### config.mk
export PLATFORM = ihp-sg13g2
export DESIGN_NAME = uart_transmitter
export DESIGN_NICKNAME = d
export VERILOG_FILES = /design/src/rtl/uart_transmitter.sv
export SDC_FILE = /design/constraint.sdc
export NUM_CORES = 1
export LEC_CHECK = 0
export ABC_AREA = 1
export BUFFER_PORTS_ARGS = -buffer_cell sg13g2_buf_4
export CAP_MARGIN = 20
export CORE_ASPECT_RATIO = 0.9
export CORE_MARGIN = 20
export CORE_UTILIZATION = 53
export CTS_BUF_LIST = sg13g2_buf_2 sg13g2_buf_4 sg13g2_buf_8
export DETAILED_ROUTE_END_ITERATION = 16
export MAX_ROUTING_LAYER = Metal4
export PLACE_DENSITY = 0.78
export SKIP_LAST_GASP = 1
export SLEW_MARGIN = 20
export SYNTH_ARGS = -nofsm -noshare
export SYNTH_HDL_FRONTEND = slang
export SYNTH_SLANG_ARGS = --single-unit
### constraint.sdc
create_clock -name clock -period 1.03 [get_ports clock]
set_input_delay 0.206 -clock clock [delete_from_list [all_inputs] [get_ports clock]]
set_output_delay 0.206 -clock clock [all_outputs]
set_load 0.01 [all_outputs]
### src/rtl/uart_transmitter.sv
// UART transmitter: start bit, DBITS data bits LSB-first, optional even parity, SBITS stop bits.
// Define UART_TX_PARITY_EN to insert the parity bit between data and stop bits.
module uart_transmitter #(
   parameter int unsigned DBITS    = 8,
   parameter int unsigned SBITS    = 1,
   parameter int unsigned BAUD_DIV = 10416
) (
   input  logic             clock,
   input  logic             reset,
   input  logic             tx_start,
   input  logic [DBITS-1:0] data_in,
   output logic             tx,
   output logic             tx_busy,
   output logic             tx_done
);

   localparam int unsigned CW = (BAUD_DIV > 2) ? $clog2(BAUD_DIV) : 1;
   localparam int unsigned BW = (DBITS > 2) ? $clog2(DBITS) : 1;

   localparam logic [CW-1:0] BAUD_LAST = CW'(BAUD_DIV - 1);
   localparam logic [BW-1:0] BIT_LAST  = BW'(DBITS - 1);
   localparam logic          STOP_LAST = 1'(SBITS - 1);

   localparam logic [2:0] S_IDLE   = 3'd0;
   localparam logic [2:0] S_START  = 3'd1;
   localparam logic [2:0] S_DATA   = 3'd2;
   localparam logic [2:0] S_STOP   = 3'd3;
`ifdef UART_TX_PARITY_EN
   localparam logic [2:0] S_PARITY = 3'd4;
`endif

   logic [2:0]       state_q, state_d;
   logic [CW-1:0]    baud_q, baud_d;
   logic [BW-1:0]    bit_q, bit_d;
   logic             stop_q, stop_d;
   logic [DBITS-1:0] shift_q, shift_d;
   logic             tx_q, tx_d;
   logic             done_q, done_d;
   logic             baud_end;
`ifdef UART_TX_PARITY_EN
   logic             parity_q, parity_d;
`endif

   assign baud_end = (baud_q == BAUD_LAST);

   always_comb begin
      state_d = state_q;
      baud_d  = baud_q;
      bit_d   = bit_q;
      stop_d  = stop_q;
      shift_d = shift_q;
      done_d  = 1'b0;
`ifdef UART_TX_PARITY_EN
      parity_d = parity_q;
`endif

      if (state_q != S_IDLE) begin
         baud_d = baud_end ? '0 : baud_q + 1'b1;
      end

      case (state_q)
         S_IDLE: begin
            if (tx_start) begin
               state_d = S_START;
               shift_d = data_in;
               baud_d  = '0;
`ifdef UART_TX_PARITY_EN
               parity_d = ^data_in;
`endif
            end
         end
         S_START: begin
            if (baud_end) begin
               state_d = S_DATA;
               bit_d   = '0;
            end
         end
         S_DATA: begin
            if (baud_end) begin
               shift_d = shift_q >> 1;
               if (bit_q == BIT_LAST) begin
                  bit_d  = '0;
                  stop_d = 1'b0;
`ifdef UART_TX_PARITY_EN
                  state_d = S_PARITY;
`else
                  state_d = S_STOP;
`endif
               end else begin
                  bit_d = bit_q + 1'b1;
               end
            end
         end
`ifdef UART_TX_PARITY_EN
         S_PARITY: begin
            if (baud_end) begin
               state_d = S_STOP;
               stop_d  = 1'b0;
            end
         end
`endif
         S_STOP: begin
            if (baud_end) begin
               if (stop_q == STOP_LAST) begin
                  state_d = S_IDLE;
                  stop_d  = 1'b0;
                  done_d  = 1'b1;
               end else begin
                  stop_d = stop_q + 1'b1;
               end
            end
         end
         default: state_d = S_IDLE;
      endcase

      // tx is registered, so it is derived from the state being entered
      case (state_d)
         S_START:  tx_d = 1'b0;
         S_DATA:   tx_d = shift_d[0];
`ifdef UART_TX_PARITY_EN
         S_PARITY: tx_d = parity_q;
`endif
         default:  tx_d = 1'b1;
      endcase
   end

   always_ff @(posedge clock or negedge reset) begin
      if (!reset) begin
         state_q <= S_IDLE;
         baud_q  <= '0;
         bit_q   <= '0;
         stop_q  <= 1'b0;
         shift_q <= '0;
         tx_q    <= 1'b1;
         done_q  <= 1'b0;
      end else begin
         state_q <= state_d;
         baud_q  <= baud_d;
         bit_q   <= bit_d;
         stop_q  <= stop_d;
         shift_q <= shift_d;
         tx_q    <= tx_d;
         done_q  <= done_d;
      end
   end

`ifdef UART_TX_PARITY_EN
   always_ff @(posedge clock or negedge reset) begin
      if (!reset) begin
         parity_q <= 1'b0;
      end else begin
         parity_q <= parity_d;
      end
   end
`endif

   assign tx      = tx_q;
   assign tx_busy = (state_q != S_IDLE);
   assign tx_done = done_q;

endmodule

Word level (Yosys, flattened, before mapping). Index checks and enable logic that the tools add are counted.

Register bits: 31. Input bits: 11. Output and inout bits: 3.

$add $sub $neg: 3. Equal/unequal tests: 12. Mux-type cells: 27. Reductions and logical operators: 8.

Operators with widths (count): $mux W14 (4); $mux W3 (9); $mux W8 (2); $pmux W8 S2 (1); $add A14 B1 Y14 const B (1); $eq A14 B14 Y1 const B (1); $pmux W3 S4 (1); $ne A2 B2 Y1 const B (5); $eq A3 B2 Y1 const B (3); $mux W1 (7); $eq A3 B1 Y1 const B (2); $pmux W3 S2 (1); $reduce_and A3 Y1 (2); $reduce_bool A2 Y1 (3); $pmux W1 S2 (2); $reduce_and A4 Y1 (1); $add A3 B1 Y3 const B (1); $eq A3 B3 Y1 const B (1); $logic_not A3 Y1 (1); $reduce_bool A3 Y1 (1); $add A1 B1 Y1 const B (1).

Depth between registers and ports, before layout. Gate-level depths: netlist of the first run.

Depth after elaboration: 6. Mapped depth: 9. Depth with buffers taken out: 9.

Worst setup path before layout of the first run. OpenSTA, ideal clock, no wires.

Path type: register to register. Start: reg baud_q[0]. End: reg baud_q[10]. Library setup time: 0.122 ns. Data arrival time: 0.945 ns. Data required time: 0.908 ns. Slack: -0.037 ns. Stages on the path, launching flop included: 10. Path buffers: 0. Period minus slack after synthesis: 1.067 ns. Cells stage by stage: dfrbpq_1 nand2_2 nor2_2 nand2_2 nor2_2 nand3_1 nor2_2 nand2_2 nor2_2 o21ai_1.

Cells in the longest elaborated chain, start to end: 5.

Ends and longest elaborated chain: from (decl) (line 33) `logic [CW-1:0] baud_q, baud_d;`; from (signal assigned) (line 138) `baud_q <= baud_d;`; $add A14 B1 Y14 or $eq A14 B14 Y1 (tied branches) (line 58, 44); $mux W14 * (line 58) `baud_d = baud_end ? '0 : baud_q + 1'b1;`; $mux W14 * (line 57) `if (state_q != S_IDLE) begin`; $mux W14 (line 63) `if (tx_start) begin`; $mux W14 * (line 61) `case (state_q)`; net baud_d[10] (line 33).

The timed path passes the listed nets; every way through them passes the cells marked *. A chain may end at the register's enable or synchronous reset.

Worst setup path in the final report of the first run.
Start: reg baud_q[2]. End: reg tx_q (netlist: tx).

Cells in the longest elaborated chain, start to end: 5.

Ends and longest elaborated chain: $eq A14 B14 Y1 * (line 44) `assign baud_end = (baud_q == BAUD_LAST);`; $mux W3, on equally long branches (line 103, 73, 79); $pmux W3 S4 (line 61); $eq A3 B2 Y1 or $eq A3 B1 Y1 (tied branches) (line 117) `case (state_d)`; $pmux W1 S2 * (line 117); to (signal assigned) (line 142) `tx_q <= tx_d;`; to (decl) (line 37) `logic tx_q, tx_d;`.

Every way passes the cells marked *; elsewhere a longest branch is shown, timed or not. The select of a mux whose other input is x is not followed.

==> results of run 1 <==
layout by cell type (no fill, tap or decap), drive strengths merged:
master,n
a21oi,7
a22oi,8
and3,1
buf,71
dfrbpq,29
inv,29
nand2,33
nand2b,3
nand3,12
nand3b,2
nand4,2
nor2,19
nor2b,3
nor3,4
o21ai,19
registers in the layout, indices dropped and copies added, names as in the netlist:
register / cells
tx: 1
shift_q: 8
state_q: 2
baud_q: 14
bit_q: 3
tx_done: 1
how the worst min path moves through the flow:
stage / from / endpoint / slack [ns] / cells past startpoint
6_report: data_in[7] / shift_q[7] / 0.17 / 3
5_1_grt: reset / shift_q[5] / 0.16 / 1
4_1_cts: data_in[7] / shift_q[7] / 0.16 / 3
3_5_place_dp: shift_q[5] / shift_q[5] / 0.29 / 2
3_3_place_gp: bit_q[2] / bit_q[2] / 0.28 / 2
2_1_floorplan: bit_q[2] / bit_q[2] / 0.27 / 2
logic make-up (layout without fill, tap and decap cells):
| group | Yosys count | count (layout) | synth area share [%] |
|---|---|---|---|
| compound gates | 34 | 34 | 12.57 |
| buf+inv | 27 | 100 | 6.008 |
| flops | 29 | 29 | 55.34 |
| simple gates | 79 | 79 | 26.08 |
through the flow:
step	instances	utilization, %
after global placement	210	67.27
final	242	77.47
after CTS	236	73.93
after detailed placement	210	67.27
after floorplan	169	-
after global routing	242	77.47
Yosys cell counts, types with 3 or more instances:
library cell / instances / area, um2
a22oi_1: 8 / 86.79
nand2_1: 29 / 210.5
inv_1: 24 / 130.6
dfrbpq_1: 29 / 1421
nand2_2: 4 / 43.55
nand3_1: 12 / 108.9
nor2_2: 5 / 54.43
a21oi_1: 7 / 63.50
o21ai_1: 19 / 172.4
nor3_1: 4 / 36.29
nor2b_1: 3 / 27.22
nor2_1: 14 / 101.6
nand2b_1: 3 / 27.22
area by class of cell:
type / count / area, um2 / area share, %
multi-input combinational: 113 / 1074 / 31.42
timing repair buffer: 58 / 560.7 / 16.40
clock buffer: 13 / 166.9 / 4.883
sequential: 29 / 1435 / 41.99
clock inverter: 3 / 16.33 / 0.4777
inverter: 26 / 165.1 / 4.830
routing by layer:
| metal | routed length (um) | vias up | track usage (%) |
|---|---|---|---|
| Metal4 | 371 | 0 | 0.2863 |
| Metal5 | 0 | - | - |
| Metal3 | 2141 | 59 | 9.527 |
| Metal2 | 2759 | 651 | 16.44 |
| Metal1 | - | 722 | - |
power by group:
group | internal, mW | total, mW | switching (mW)
Combinational | 0.466 | 1.11 | 0.640
Sequential | 2.17 | 2.36 | 0.189
Clock | 0.402 | 0.688 | 0.286
worst max-delay path, cell delays in order, from the launching register on:
cell and delay, ns:
dfrbpq_2 0.20, nand2_2 0.07, nor2_2 0.12, nand2_2 0.08, nor2_2 0.12, nand2_2 0.10, buf_2 0.11, nand2b_1 0.04
nand3_1 0.08, nand3_1 0.06, nand2_1 0.05
what timing repair did:
item	CTS	global route
setup endpoints to repair	19	26
gates cloned	0	0
pin swaps	6	11
setup buffers	10	9
resized for setup	11	28
==> run summary, run 1 <==
Die Area: 12020 um2
# rows: 16
CP endpoint: tx
Worst Path Required: 1.12 ns
Area delta synth->final: 33.14%
Failing checks: negative setup slack
Crit path max fanout: 4
First-pass GRT wire length: 8222 um
DR DRC count: 0
Seq/Total Area, Yosys: 55.34%
CTS clk-pin slew, worst paths: 0.04 ns
Finish-stage setup viols: 22
Synthesized area: 2567 um2
Setup slack after layout: -0.1268 ns
RSZ-0062 raised after global routing: true
Pwr Density: 1215 nW/um2
Worst slack, placed: -0.07687 ns
Grt ovf: 0
Minimum clock period: 1.157 ns
Crit. Startpoint: baud_q[2]
Share of layout cells above drive strength 1: 30.99%
Synth Warn #: 1
CTS tree: done
Syn avg cell area: 15.19 um2
Antenna cells: 0
Average wire per standard cell: 21.79 um
Number of global-route vias before repair: 1392
Final hold slack: 0.1690 ns
Rel. slew slack: 91.80%
Area after DPL: 2968 um2
CTS buffer count: 9
Final Hold Fails: 0
Reg2reg end: tx
Well Taps: 0
Pin count of the biggest net entering global routing: 9
Htree depth: 3
Status: finished with violations
Least-Margin Pin Slew: 0.2055 ns
IO Count: 14
Worst reg2reg path depth: 10
Hold buffer count at cts: 0
Hold Crit Class: in -> reg
Yosys reg bits: 29
Setup tns final: -1.478 ns
Arr. time, crit path: 1.25 ns
Leak pwr: 87.94 nW
Post-DP HPWL: 3638 um
Final wirelength: 5272 um
Peak supply drop: 14.10 mV
DR vias/cell: 5.917
Die Wd: 113.4 um
Cell variety after synth: 18
Max-fanout violation count: 0
CORE AREA: 4413 um2
Via Count: 1432
RePlAce Congestion: 0.6024
Final #Nets: 248
DRT antenna net count: 0
Type of destination of the critical path: flip-flop
Clock sink total: 29
Maximum clock path buffer count: 2
Worst reg-to-reg setup slack: -0.13 ns
TritonRoute pass-1 iters: 4
Initial Utilization: 58.18%
Die Ht: 106.0 um
Pwr Total: 4.152 mW
Crit share post-route: 112.3%
Post-synth top flop: dfrbpq_1
PortBufs: 13
1st-iter DRT viols: 112
Final instance area: 3418 um2
Setup crit start kind: flip-flop
Max_cap viols: 0
Max Slew Vio Count: 0
Worst setup path category: reg -> reg
F_max: 864.4 MHz
Reg-to-Reg Start: baud_q[2]
Cells after Synth: 169
Clock Latency Late Sink: 0.21 ns
Clock root cell: buf_4
Setup Skew: 0.008993 ns
Fillers: 188
GRT Total Usage: 8.830%
Syn_nets: 180
Initial antenna violation count: 0
No activity file was read; power rests on OpenSTA's default activity.
==> run 2: changes to the inputs <==
==> constraint.sdc (replaced) <==
create_clock -name clock -period 1.03 [get_ports clock]
set_input_delay 0.1545 -clock clock [delete_from_list [all_inputs] [get_ports clock]]
set_output_delay 0.1545 -clock clock [all_outputs]
set_load 0.01 [all_outputs]
==> run 2 against run 1 <==
The flow still finishes with violations (negative setup slack). Clock skew fell by 0.0014 ns. Utilization decreased by 0.90 points. Worst setup slack worse by 0.028 ns. Flip-flop and latch count did not move. Routed wire length fell by 6.8%. Critical path type unchanged. Fmax shrank 2.4%. Global-route usage fell by 0.56 points. Worst hold slack worse by 0.056 ns.
==> run summary, run 2 (same netlist as run 1, synthesis figures left out) <==
Max_cap viols: 0 (unchanged)
Setup crit start kind: flip-flop
PortBufs: 13 (unchanged)
Arr. time, crit path: 1.29 ns (+0.04 ns)
Max-fanout violation count: 0 (unchanged)
CORE AREA: 4413 um2 (unchanged)
DR vias/cell: 5.767 (-2.5%)
CTS tree: done
Share of layout cells above drive strength 1: 27.08% (-3.9 points)
Hold buffer count at cts: 0 (unchanged)
IO Count: 14 (unchanged)
F_max: 843.7 MHz (-2.4%)
Max Slew Vio Count: 0 (unchanged)
Htree depth: 3 (unchanged)
Post-DP HPWL: 3411 um (-6.2%)
Number of global-route vias before repair: 1324 (-4.9%)
Worst hold stages: 3 (unchanged)
Commonest cells after routing, fill and taps aside: buf_1 (39), dfrbpq_1 (25), inv_1 (24), nand2_1 (24), buf_4 (22)
Reg-to-Reg Start: baud_q[2]
Most common cell after layout, fill and taps aside: buf_1
Grt ovf: 0 (unchanged)
1st-iter DRT viols: 104 (-7.1%)
Final Hold Fails: 0 (unchanged)
Maximum clock path buffer count: 2 (unchanged)
Die Ht: 106.0 um (unchanged)
Clock root cell: buf_4
Die Area: 12020 um2 (unchanged)
Leak pwr: 90.91 nW (+3.4%)
DRT antenna net count: 0 (unchanged)
Worst setup path category: reg -> reg
Antenna cells: 0 (unchanged)
Finish-stage setup viols: 21 (-4.5%)
Fillers: 181 (-3.7%)
DR DRC count: 0 (unchanged)
Type of destination of the critical path: flip-flop
TritonRoute pass-1 iters: 4 (unchanged)
RSZ-0062 raised after global routing: true
CTS buffer count: 9 (unchanged)
Setup slack after layout: -0.1552 ns (-0.02835 ns)
Initial Utilization: 58.18% (unchanged)
Reg2reg end: tx
Worst Path Required: 1.13 ns (about the same)
Die Wd: 113.4 um (unchanged)
Hold wc startpoint: data_in[7]
First-pass GRT wire length: 7603 um (-7.5%)
Pin count of the biggest net entering global routing: 9 (unchanged)
RePlAce Congestion: 0.6021 (about the same)
Setup Skew: 0.007566 ns (-0.001427 ns)
Minimum clock period: 1.185 ns (+0.02835 ns)
Status: finished with violations
Least-Margin Pin Slew: 0.2217 ns (+0.01617 ns)
# rows: 16 (unchanged)
Well Taps: 0 (unchanged)
Final wirelength: 4912 um (-6.8%)
Final #Nets: 247 (-0.40%)
Peak supply drop: 10.65 mV (-24%)
Final core occ: 76.56% (-0.90 points)
Initial antenna violation count: 0 (unchanged)
Via Count: 1384 (-3.4%)
Worst reg-to-reg setup slack: -0.16 ns (-0.03 ns)
Average wire per standard cell: 20.47 um (-6.1%)
Clock sink total: 29 (unchanged)
Crit share post-route: 115.1% (+2.8 points)
Regs by FF count: baud_q x14, shift_q x8, bit_q x3
Hold path endpoint: shift_q[7]
Rel. slew slack: 91.16% (-0.64 points)
Crit path max fanout: 6 (+2)
Multi-input logic area: 1072 um2 (-0.17%)
Area delta synth->final: 31.59%
Max FFs per register: 14 (unchanged)
Pwr Total: 4.069 mW (-2.0%)
Worst reg2reg path depth: 10 (unchanged)
Failing checks: negative setup slack
Register area: 1428 um2 (-0.51%)
Clock Latency Late Sink: 0.22 ns (about the same)
Biggest register: baud_q
Hold Crit Class: in -> reg
Pwr Density: 1204 nW/um2 (-0.85%)
GRT Total Usage: 8.267% (-0.56 points)
CTS clk-pin slew, worst paths: 0.04 ns (about the same)
==> run 2: final cells by class <==
cell class / instances / area share (%)
repair buffers: 57 / 16.17
flip-flops and latches: 29 / 42.27
inverters: 26 / 4.672
multi-input cells: 113 / 31.74
clock buffers: 12 / 4.672
clock inverters: 3 / 0.4834
==> run 2: power breakdown <==
group          total [mW]  switching [mW]  internal [mW]
Sequential           2.33           0.173           2.15
Clock               0.671           0.288          0.383
Combinational        1.07           0.614          0.457
Total                4.07            1.07           2.99
==> run 2: metrics by stage <==
step | setup TNS (ns) | cell area (um2) | hold WS (ns) | setup slack (ns) | std cells
after floorplan | -0.01157 | 2575 | 0.2515 | -0.008652 | 169
after global placement | -0.3053 | 2967 | 0.2823 | -0.05244 | 210
after detailed placement | -0.5864 | 2967 | 0.2913 | -0.05712 | 210
after CTS | -0.09155 | 3219 | 0.1099 | -0.02453 | 230
after global routing | -3.565 | 3378 | 0.09943 | -0.2364 | 240
final | -1.807 | 3378 | 0.1126 | -0.1552 | 240
==> run 2: worst max-delay path by stage <==
| stage | from | end |
|---|---|---|
| final | baud_q[2] | tx |
| after global routing | baud_q[2] | tx |
| after CTS | baud_q[1] | baud_q[10] |
| after detailed placement | baud_q[1] | shift_q[4] |
| after global placement | state_q[0] | baud_q[12] |
| after floorplan | baud_q[0] | baud_q[10] |
==> run 2: repair_timing <==
item | CTS | global route
pin swaps | 5 | 10
setup buffers | 5 | 11
setup endpoints to repair | 18 | 26
resized for setup | 11 | 19
==> run 2: metal layers <==
metal	wire length [um]	track usage (%)	part of all wire [%]
Metal2	2607	15.21	53
Metal3	2107	9.252	43
Metal4	198	0	4.0
Metal5	0	-	0
==> run 2: worst max-delay path: stages (launching register included) <==
cell and delay [ns]:
dfrbpq_2 0.20, nand2_2 0.06, nor2_2 0.09, buf_1 0.10, nand2_2 0.06, nor2_2 0.12
nand2_2 0.16, nand2b_1 0.07, nand3_1 0.09, nand3_1 0.07, nand2_1 0.05
==> run 3: changes to the inputs <==
ABC_AREA = unset   (was 1)
CORE_MARGIN = unset   (was 20)
CORE_UTILIZATION = 60   (was 53)
PLACE_DENSITY = 0.83   (was 0.78)
clock period = 1.3 ns   (was 1.03 ns; I/O delays follow)
==> run 3 against run 2 <==
The run now ends clean. Non-clock buffer count decreased by 16. Cell area decreased by 1.8%. Worst hold slack improved by 0.025 ns. Synthesized cell count increased by 3.6%. Sequential power decreased by 51%. Power decreased by 57%. Die area decreased by 11%. Utilization increased by 0.16 points. Clock power decreased by 18%.
==> run summary, run 3 <==
Minimum clock period: 1.215 ns (+0.02974 ns)
Setup slack after layout: 0.08508 ns (+0.2403 ns)
Synth Warn #: 1 (unchanged)
Final instance count without filler cells: 225 (-6.3%)
# rows: 16 (unchanged)
CTS tree: done
DR DRC count: 0 (unchanged)
Area delta synth->final: 19.08%
Share of layout cells above drive strength 1: 16.89% (-10 points)
Arr. time, crit path: 1.32 ns (+0.03 ns)
Worst hold stages: 3 (unchanged)
Final core occ: 76.72% (+0.16 points)
Post-synth top flop: dfrbpq_1
Seq/Total Area, Yosys: 50.98% (-4.4 points)
Cell variety after synth: 28 (+10)
Crit path max fanout: 6 (unchanged)
CTS buffer count: 9 (unchanged)
Number of global-route vias before repair: 1400 (+5.7%)
Worst reg-to-reg setup slack: 0.09 ns (+0.24 ns)
Yosys reg bits: 29 (unchanged)
Biggest register: baud_q
Via Count: 1411 (+2.0%)
Average wire per standard cell: 22.12 um (+8.1%)
Die Ht: 99.66 um (-6.0%)
Max-fanout violation count: 0 (unchanged)
Final instance area: 3319 um2 (-1.8%)
Max Slew Vio Count: 0 (unchanged)
Post-DP HPWL: 3611 um (+5.9%)
DR vias/cell: 6.271 (+8.7%)
Setup Skew: 0.008650 ns (+0.001084 ns)
F_max: 823.1 MHz (-2.4%)
Initial Utilization: 64.43% (+6.2 points)
Well Taps: 0 (unchanged)
Ranking of synthesized cells by area: dfrbpq_1 (51%), o21ai_1 (8.1%), a21oi_1 (4.2%), nand3_1 (4.2%), nor2_1 (4.2%)
Clock root cell: buf_4
Antenna cells: 0 (unchanged)
Finish-stage setup viols: 0 (-100%)
Commonest cells after routing, fill and taps aside: buf_1 (27), o21ai_1 (25), dfrbpq_1 (24)
Clock Latency Late Sink: 0.22 ns (about the same)
Hold Crit Class: in -> reg
Pin count of the biggest net entering global routing: 9 (unchanged)
Dominant cell by count in the synthesized netlist: dfrbpq_1
DRT antenna net count: 0 (unchanged)
Yosys top cell by area: dfrbpq_1
Regs by FF count: baud_q x14, shift_q x8, bit_q x3
Placed cell count: 203 (-3.3%)
Status: completed
Most common cell after layout, fill and taps aside: buf_1
Cells after Synth: 175 (+3.6%)
Grt ovf: 0 (unchanged)
Max_cap viols: 0 (unchanged)
Setup crit start kind: flip-flop
Final wirelength: 4978 um (+1.3%)
Pwr Density: 523.4 nW/um2 (-57%)
Reg-to-Reg Start: baud_q[0]
Crit share post-route: 93.46% (-22 points)
Initial antenna violation count: 0 (unchanged)
Die Wd: 106.8 um (-5.8%)
Final hold slack: 0.1378 ns (+0.02519 ns)
Syn avg cell area: 15.93 um2 (+4.8%)
Type of destination of the critical path: flip-flop
Die Area: 10650 um2 (-11%)
PortBufs: 13 (unchanged)
First-pass GRT wire length: 8524 um (+12%)
Clock sink total: 29 (unchanged)
CORE AREA: 4326 um2 (-2.0%)
Syn_nets: 186 (+3.3%)
Synth top cells by count: dfrbpq_1 (29), o21ai_1 (25), inv_1 (16), nor2_1 (16)
Worst setup path category: reg -> reg
Rel. slew slack: 89.54% (-1.6 points)
Max FFs per register: 14 (unchanged)
Hold path endpoint: shift_q[0]
Hold wc startpoint: data_in[0]
Final Hold Fails: 0 (unchanged)
Maximum clock path buffer count: 2 (unchanged)
Worst reg2reg path depth: 5 (-5)
RePlAce Congestion: 0.5997 (-0.40%)
1st-iter DRT viols: 143 (+38%)
Worst slack, placed: 0.06293 ns (+0.1200 ns)
Peak supply drop: 4.728 mV (-56%)
Synthesized area: 2787 um2 (+8.6%)
Worst Path Required: 1.40 ns (+0.27 ns)
Reg2reg end: baud_q[12]
Yosys top cell area share: 50.98% (-4.4 points)
GRT Total Usage: 10.23% (+2.0 points)
TritonRoute pass-1 iters: 4 (unchanged)
Area after DPL: 3068 um2 (+3.4%)
Leak pwr: 83.92 nW (-7.7%)
Least-Margin Pin Slew: 0.2622 ns (+0.04054 ns)
RSZ-0062 raised after global routing: true
Hold buffer count at cts: 0 (unchanged)
IO Count: 14 (unchanged)
Htree depth: 3 (unchanged)
CTS clk-pin slew, worst paths: 0.04 ns (about the same)
Final #Nets: 231 (-6.5%)
==> run 3: cell types whose count changed after synthesis, sizes merged, moves of 4 or more <==
cell   delta
and2      +4
buf       +6
nand4     +5
o21ai     +6
nor4      +4
a21oi     +6
nand2    -23
inv      -10
==> run 3: repair_timing <==
action                     CTS  global route
hold endpoints to repair     0             0
setup buffers                0             6
setup endpoints to repair    0             9
resized for setup            0             5
==> run 3: where the power goes <==
group          switching, mW  total [mW]  internal (mW)
clock                  0.233       0.551          0.318
sequential                 0        1.15           1.15
combinational         0.0163      0.0328         0.0165
total                  0.250        1.74           1.49
==> run 3: cells by family (layout without fill, tap and decap cells) <==
| logic type | after synthesis | after routing | synth area share, % |
|---|---|---|---|
| simple gates | 67 | 67 | 22.40 |
| compound gates | 51 | 51 | 17.70 |
| flops | 29 | 29 | 50.98 |
| buf+inv | 23 | 73 | 5.860 |
| mux | 3 | 3 | 2.019 |
| xor+xnor | 2 | 2 | 1.042 |
==> run 3: per-stage QoR <==
step | TNS, ns | total power [mW]
global route | -0.004470 | 1.790
detailed placement | 0 | 1.198
finish | 0 | 1.737
global placement | 0 | 1.197
floorplan | -0.02775 | 1.166
CTS | 0 | 1.747
==> run 3: worst max-delay path, stage by stage, from the launching register on <==
cell and delay [ns]:
dfrbpq_2 0.21, and4_1 0.19, and3_1 0.17, nand4_1 0.17, nor3_1 0.17, mux2_1 0.20
==> run 3: cell type report <==
cell class,count,area (um2)
Sequential cell,29,1430
Multi-Input combinational cell,123,1219
Fill cell,183,1007
Timing Repair Buffer,41,399.2
Clock buffer,13,166.9
Inverter,16,87.09
Clock inverter,3,16.33
==> run 3: how the worst max path moves through the flow <==
stage	startpoint	endpoint	slack, ns	depth (start not counted)
3_5_place_dp	baud_q[0]	shift_q[2]	0.06	6
5_1_grt	baud_q[0]	shift_q[5]	-0.004	6
6_report	baud_q[0]	baud_q[12]	0.09	5
2_1_floorplan	baud_q[1]	tx	-0.03	6
3_3_place_gp	baud_q[10]	shift_q[5]	0.11	6
4_1_cts	baud_q[10]	shift_q[6]	0.02	6
==> run 3: layer usage <==
layer	global-route usage [%]	wire, um
Metal2	18.89	2535
Metal5	-	0
Metal4	0.04619	244
Metal3	11.38	2199
